--- src/rtl/rf_pkg.sv ---
// Shared defaults and types for the pipelined integer register file.
package rf_pkg;

    localparam int unsigned RF_A_WIDTH  = 5;
    localparam int unsigned RF_D_WIDTH  = 32;
    localparam int unsigned RF_NRD      = 2;
    localparam int unsigned RF_TRIG_REG = 9;
    localparam int unsigned RF_OUT_REG  = 10;

    typedef logic [RF_A_WIDTH-1:0] rf_addr_t;
    typedef logic [RF_D_WIDTH-1:0] rf_data_t;

endpackage

--- src/rtl/rf_scoreboard.sv ---
// Per-register busy tracking for RAW hazard detection against in-flight writebacks.
module rf_scoreboard
    import rf_pkg::*;
#(
    parameter int unsigned A_WIDTH = RF_A_WIDTH,
    parameter int unsigned NRD     = RF_NRD
) (
    input  logic                          clk,
    input  logic                          rst,
    input  logic                          iss_valid,
    input  logic [A_WIDTH-1:0]            iss_rd,
    input  logic                          we,
    input  logic [A_WIDTH-1:0]            wad,
    input  logic [NRD-1:0][A_WIDTH-1:0]   rad,
    output logic [NRD-1:0]                hazard,
    output logic [A_WIDTH:0]              busy_cnt
);

    localparam int unsigned DEPTH = 2**A_WIDTH;
    localparam int unsigned CW    = A_WIDTH + 1;

    logic [DEPTH-1:0] busy_q, busy_d;
    logic [CW-1:0]    cnt_q, cnt_d;

    // Issue is applied after writeback so a new producer keeps the bit set.
    always_comb begin
        busy_d = busy_q;
        if (we && (wad != '0)) begin
            busy_d[wad] = 1'b0;
        end
        if (iss_valid && (iss_rd != '0)) begin
            busy_d[iss_rd] = 1'b1;
        end
        busy_d[0] = 1'b0;
        cnt_d = '0;
        for (int unsigned i = 0; i < DEPTH; i++) begin
            cnt_d = cnt_d + CW'(busy_d[i]);
        end
    end

    always_ff @(posedge clk or posedge rst) begin
        if (rst) begin
            busy_q <= '0;
            cnt_q  <= '0;
        end else begin
            busy_q <= busy_d;
            cnt_q  <= cnt_d;
        end
    end

    // A value arriving on the bypass this cycle is not a hazard.
    always_comb begin
        hazard = '0;
        for (int unsigned p = 0; p < NRD; p++) begin
            hazard[p] = (rad[p] != '0) && busy_q[rad[p]] && !(we && (wad == rad[p]));
        end
    end

    assign busy_cnt = cnt_q;

endmodule

--- src/rtl/rf_pipe.sv ---
// Integer register file with write bypass, hardwired x0, trigger/debug registers
// and a busy scoreboard for decode-stage hazard detection.
module rf_pipe
    import rf_pkg::*;
#(
    parameter int unsigned A_WIDTH  = RF_A_WIDTH,
    parameter int unsigned D_WIDTH  = RF_D_WIDTH,
    parameter int unsigned NRD      = RF_NRD,
    parameter int unsigned TRIG_REG = RF_TRIG_REG,
    parameter int unsigned OUT_REG  = RF_OUT_REG
) (
    input  logic                          clk,
    input  logic                          rst,
    input  logic                          trigger,
    input  logic                          we,
    input  logic [A_WIDTH-1:0]            wad,
    input  logic [D_WIDTH-1:0]            wd,
    input  logic                          iss_valid,
    input  logic [A_WIDTH-1:0]            iss_rd,
    input  logic [NRD-1:0][A_WIDTH-1:0]   rad,
    output logic [NRD-1:0][D_WIDTH-1:0]   rd,
    output logic [NRD-1:0]                hazard,
    output logic [A_WIDTH:0]              busy_cnt,
    output logic [D_WIDTH-1:0]            a0
);

    localparam int unsigned        DEPTH  = 2**A_WIDTH;
    localparam logic [A_WIDTH-1:0] TRIG_A = A_WIDTH'(TRIG_REG);
    localparam logic [A_WIDTH-1:0] OUT_A  = A_WIDTH'(OUT_REG);

    logic [D_WIDTH-1:0] mem_q [DEPTH];
    logic               wr_en;

    assign wr_en = we && (wad != '0) && (wad != TRIG_A);

    // Entry 0 only ever sees reset; the trigger register overrides any write.
    always_ff @(posedge clk or posedge rst) begin
        if (rst) begin
            for (int unsigned i = 0; i < DEPTH; i++) begin
                mem_q[i] <= '0;
            end
        end else begin
            if (wr_en) begin
                mem_q[wad] <= wd;
            end
            mem_q[TRIG_A] <= D_WIDTH'(trigger);
        end
    end

    always_comb begin
        rd = '0;
        for (int unsigned p = 0; p < NRD; p++) begin
            if (rad[p] == '0) begin
                rd[p] = '0;
            end else if (we && (wad == rad[p]) && (wad != TRIG_A)) begin
                rd[p] = wd;
            end else begin
                rd[p] = mem_q[rad[p]];
            end
        end
    end

    assign a0 = mem_q[OUT_A];

    rf_scoreboard #(
        .A_WIDTH (A_WIDTH),
        .NRD     (NRD)
    ) u_scoreboard (
        .clk       (clk),
        .rst       (rst),
        .iss_valid (iss_valid),
        .iss_rd    (iss_rd),
        .we        (we),
        .wad       (wad),
        .rad       (rad),
        .hazard    (hazard),
        .busy_cnt  (busy_cnt)
    );

endmodule

--- config.mk ---
export PLATFORM = ihp-sg13g2
export DESIGN_NAME = rf_pipe
export DESIGN_NICKNAME = d
export VERILOG_FILES = /design/src/rtl/rf_pkg.sv /design/src/rtl/rf_scoreboard.sv /design/src/rtl/rf_pipe.sv
export SDC_FILE = /design/constraint.sdc
export NUM_CORES = 2
export LEC_CHECK = 0
export ABC_AREA = 1
export ABC_CLOCK_PERIOD_IN_PS = 27900
export BUFFER_PORTS_ARGS = -buffer_cell sg13g2_buf_2
export CORE_MARGIN = 17
export CORE_UTILIZATION = 62
export DETAILED_ROUTE_END_ITERATION = 6
export PLACE_DENSITY = 0.83
export SLEW_MARGIN = 20
export SYNTH_ARGS = -nofsm -noshare
export SYNTH_HDL_FRONTEND = slang
export SYNTH_SLANG_ARGS = --single-unit
--- constraint.sdc ---
create_clock -name clk -period 27.9 [get_ports clk]
set_input_delay 4.185 -clock clk [delete_from_list [all_inputs] [get_ports clk]]
set_output_delay 4.185 -clock clk [all_outputs]
set_load 0.005 [all_outputs]
# Word level (Yosys, flattened, before mapping)
# Cells that the tools add are included.
# W data, S select, Z words.
[word_totals] input_bits=57 ramBits=0 reg_bits=1030 rom_bits=0 wordCells=128 latch_bits=0 mem_count=0 output_inout_bits=104
[classes] mul=0 n_bitwise=6 n_addsub=30 magnitude_cmp=10 shift=0 n_div=0 muxes=23 n_eq_ne=3 n_reduce_logical=22
[ops] op="$bwmux W1024" count=1
[ops] op="$mux W32" count=11
[ops] op="$bmux W32 S5" count=2
[ops] op="$add A6 B1 Y6" count=29
[ops] op="$demux W32 S5" count=1
[ops] op="$and A32 B32 Y32" count=1
[ops] op="$not A32 Y32" count=1
[ops] op="$or A32 B32 Y32" count=1
[ops] op="$lt A5 B6 Y1 const B" count=4
[ops] op="$reduce_bool A5 Y1" count=4
[ops] op="$ge A6 B6 Y1 const B" count=3
[ops] op="$not A5 Y6" count=3
[ops] op="$logic_and A1 B1 Y1" count=14
[ops] op="$bmux W1 S5" count=2
[ops] op="$demux W1 S5" count=2
[ops] op="$eq A5 B5 Y1" count=2
[ops] op="$ge A5 B1 Y1 const B" count=2
[ops] op="$logic_not A5 Y1" count=2
[ops] op="$lt A6 B1 Y1 const B" count=1
[ops] op="$ne A5 B4 Y1 const B" count=1
[ops] op="$mux W1" count=4
[ops] op="$add A1 B1 Y2" count=1
[ops] op="$logic_not A1 Y1" count=2

# Logic depth before layout (Yosys ltp)
[depth] depth_word=39 ltp_mapped=39 ltp_nobuf=36

# Hierarchy
# A second synthesis with hierarchy kept.
[unflattened] hier_cells=8111 area_unflattened_um2=111296.8
[by_module_without_submodules] mod="rf_pipe" seq_area_each_um2=47078.2 cells_each=7575 n_inst=1 area_each_um2=104994.7
[by_module_without_submodules] mod="rf_scoreboard" seq_area_each_um2=1763.6 cells_each=536 n_inst=1 area_each_um2=6302.1

# Worst setup path before layout
# Ideal clock, no wire load.
[synth_timing] kind="input-to-output" from="input rad[0] (netlist bit)" to="output rd[9] (netlist bit)" path_buffers=6 stages=12 arrival_time_ps=5463 required_time_ps=23715 setup_slack_ps=18252 path_cell_list="buf_1 inv_1 buf_1 nor2_1 buf_1 buf_1 buf_1 buf_1 a221oi_1 a22oi_1 nand4_1 a221oi_1"
[synth_rtl] element="from (decl)" line="rf_pipe.sv:20" rtl="input logic [NRD-1:0][A_WIDTH-1:0] rad,"
[synth_rtl] element="to (decl)" line="rf_pipe.sv:21" rtl="output logic [NRD-1:0][D_WIDTH-1:0] rd,"

==> insert_results.sql <==
INSERT INTO impl_metrics (metric_group, metric, value, unit) VALUES
('status', 'status', 'finished with violations', ''),
('status', 'violations', 'max-fanout violations', ''),
('floorplan', 'placementRows', '106', ''),
('floorplan', 'area_enclosed_by_the_die_boundary', '0.192', 'mm2'),
('placed_design', 'gp_congestion', '0.616', ''),
('timing', 'setup_tns', '0', 'ps'),
('placed_design', 'numPortBuffers', '159', ''),
('floorplan', 'i_o_pin_cnt', '161', ''),
('cts', 'clk_latency', '410', 'ps'),
('timing', 'post-route-period-util', '42.9', '%'),
('worst_setup_path', 'cp_launch_type', 'input pin', ''),
('timing', 'timing.max_slew.rel_slack', '66.0', '%'),
('global_routing', 'grt_first_pass_wirelength', '457', 'mm'),
('flow_run', 'timing.max_cap.violations', '0', ''),
('synthesis', 'yosys_register_bits', '997', ''),
('finish', 'final_cells', '7813', ''),
('synthesis', 'nets_in_the_synthesized_netlist', '7183', ''),
('synthesis', 'yosys_warnings', '1', ''),
('timing', 'drv_fanout', '1', ''),
('detailed_routing', 'avgViaCountPerCell', '7.93', ''),
('detailed_routing', 'route.vias.total', '61900', ''),
('detailed_routing', 'drc', '0', ''),
('timing', 'drv_slew', '0', ''),
('worst_setup_path', 'critical_path_arrival', '7790', 'ps'),
('global_routing', 'via_count_of_the_first_global_routing_pass', '55900', ''),
('floorplan', 'floorplan.tapcells', '0', ''),
('worst_setup_path', 'critical-path-slowest-cell', 'sg13g2_nor2_1', ''),
('worst_hold_path', 'worst_hold_path_type', 'reg2reg', ''),
('finish', 'layout.cells.most_common_list', 'sg13g2_o21ai_1, sg13g2_nand2_1, sg13g2_buf_1, sg13g2_dfrbpq_1, sg13g2_a21oi_1', ''),
('timing', 'timing_hold_violations_final', '0', ''),
('finish', 'finalInstanceArea', '0.113', 'mm2'),
('cts', 'post_cts_repair_timing_setup_buffer_count', '0', ''),
('worst_setup_path', 'crit-reg2reg-launch', 'u_scoreboard.busy_q[19]', ''),
('floorplan', 'initial_utilization', '62.7', '%'),
('synthesis', 'part_of_the_yosys_area_used_for_sequential_elements', '48.2', '%'),
('worst_setup_path', 'timing.critical_path.depth', '15', ''),
('floorplan', 'floorplan.core_area', '0.162', 'mm2'),
('finish', 'multi_input_combinational_cell_area', '0.0445', 'mm2'),
('synthesis', 'synth.distinct_cells', '35', ''),
('timing', 'clock.fmax', '0.0835', 'GHz'),
('synthesis', 'netlist_top_cells_area', 'sg13g2_dfrbpq_1, sg13g2_o21ai_1, sg13g2_nand2_1', ''),
('timing', 'period_needed', '11980', 'ps'),
('global_routing', 'grt_max_degree', '17', ''),
('cts', 'postCtsHoldBufs', '0', ''),
('synthesis', 'synthDominantCellAreaShare', '48.2', '%'),
('finish', 'most_common_library_cell_in_the_layout_ignoring_fill_and_taps', 'sg13g2_o21ai_1', ''),
('finish', 'drive_gt1_share', '5.17', '%'),
('cts', 'clk_path_buf_depth', '4', ''),
('timing', 'rsz0062_at_grt', 'false', ''),
('synthesis', 'synth_area', '0.101', 'mm2'),
('worst_setup_path', 'cp-startpoint', 'rad[6]', ''),
('worst_setup_path', 'critPathCapture', 'rd[63]', ''),
('placed_design', 'total_half_perimeter_wirelength_after_legalization_and_detailed_placement', '242', 'mm'),
('worst_setup_path', 'worst_path_most_repeated_cell', 'sg13g2_buf_1', ''),
('floorplan', 'die_w', '438', 'um'),
('worst_setup_path', 'timing.critical_path.buf_inv', '8', ''),
('finish', 'fillers', '7435', ''),
('detailed_routing', 'finalWirelength', '319', 'mm'),
('synthesis', 'synthesis.instances', '7126', ''),
('synthesis', 'post_synth.cell_area_avg', '14.2', 'um2'),
('cts', 'clkTransAtPathRegs', '20', 'ps'),
('placed_design', 'post-place-ws', '16190', 'ps'),
('pwr', 'power_leakage', '3780', 'nW'),
('timing', 'setup_ws', '15920', 'ps'),
('detailed_routing', 'drtAntennaViolNets', '0', ''),
('finish', 'count_of_nets_after_finishing', '7868', ''),
('worst_hold_path', 'timing.hold.worst.start', 'mem_q[35]', ''),
('global_routing', 'globalRoute.totalOverflow', '0', ''),
('worst_setup_path', 'crit_path_end_kind', 'output port', ''),
('worst_setup_path', 'regToRegSetupSlack', '25340', 'ps'),
('worst_setup_path', 'critical_path_required', '23720', 'ps');
==> state kept, by name (all words and copies together), names as in the netlist <==
register,count
u_scoreboard.busy_q,31
u_scoreboard.busy_cnt,5
mem_q,929
a0,32
==> worst register-to-register path, stage delays in order (launching register included) <==
cell and delay [ps]:
sg13g2_dfrbpq_1 200, sg13g2_a22oi_1 140, sg13g2_xnor2_1 150, sg13g2_xnor2_1 150, sg13g2_xnor2_1 160, sg13g2_xor2_1 170
sg13g2_xnor2_1 140, sg13g2_xnor2_1 160, sg13g2_inv_1 100, sg13g2_a21oi_2 130, sg13g2_inv_2 50, sg13g2_nand2_2 40
sg13g2_nand3_1 100, sg13g2_and2_1 130, sg13g2_xnor2_1 110, sg13g2_xnor2_1 130, sg13g2_xnor2_1 160, sg13g2_nand2_2 90
sg13g2_nand2_2 50, sg13g2_nand2_2 40, sg13g2_nand2_1 30
==> synth_stat cells (all sizes together) <==
cell    count
nor2b      41
nand3b     18
xor2        9
a22oi     199
a21oi     724
nor3       46
a21o       46
nand2    1364
nand3     264
or2         2
a221oi    214
inv       446
mux2       17
and3        3
o21ai    1517
nor2      165
nor4       18
and2       31
buf       746
nand2b    179
nand4      52
xnor2      27
dfrbpq    997
tielo       1
==> cell families (layout without fill, tap and decap cells) <==
kind of cell	after synthesis	count (layout)	share of synthesized area (%)
simple gates	2183	2183	17.2
other cells	1	1	0.00716
compound gates	2700	2700	25.9
flops	997	997	48.2
buf+inv	1192	1879	7.91
xor+xnor	36	36	0.515
mux	17	17	0.304
==> final cells by class <==
class                   instances  area share, %
flip-flops and latches        997           43.1
clock buffers                 178           7.11
inverters                     446           2.18
multi-input cells            4936           39.3
repair buffers               1255           8.30
tie cells                       1        0.00641
==> how the worst min path moves through the flow <==
| stage | to | slack [ps] | cells after the start |
|---|---|---|---|
| after CTS | mem_q[832] | 290 | 2 |
| final | mem_q[35] | 290 | 2 |
| after floorplan | mem_q[0] | 270 | 2 |
| after global placement | mem_q[146] | 280 | 2 |
| after global routing | mem_q[338] | 300 | 2 |
| after detailed placement | mem_q[10] | 280 | 2 |
==> per-stage QoR <==
step | total power [mW] | utilization (%) | hold WS, ps
floorplan | 3.06 | - | 268
global placement | 3.13 | 65.1 | 278
detailed placement | 3.16 | 65.1 | 281
CTS | 4.54 | 70.0 | 289
global route | 4.70 | 70.0 | 295
finish | 4.59 | 70.0 | 289
==> power breakdown <==
group	total (mW)	switching, mW	internal (mW)
registers	2.45	0.150	2.30
logic	0.745	0.470	0.274
clock network	1.39	0.466	0.926
==> routing by layer <==
layer   wire length (um)  GRT usage (%)  part of all wire [%]
Metal5              7580          0.892                   2.4
Metal4             53300           4.64                    17
Metal3            137000           32.7                    43
Metal2            121000           46.4                    38
Note: power is estimated with default switching activity, not from simulation.
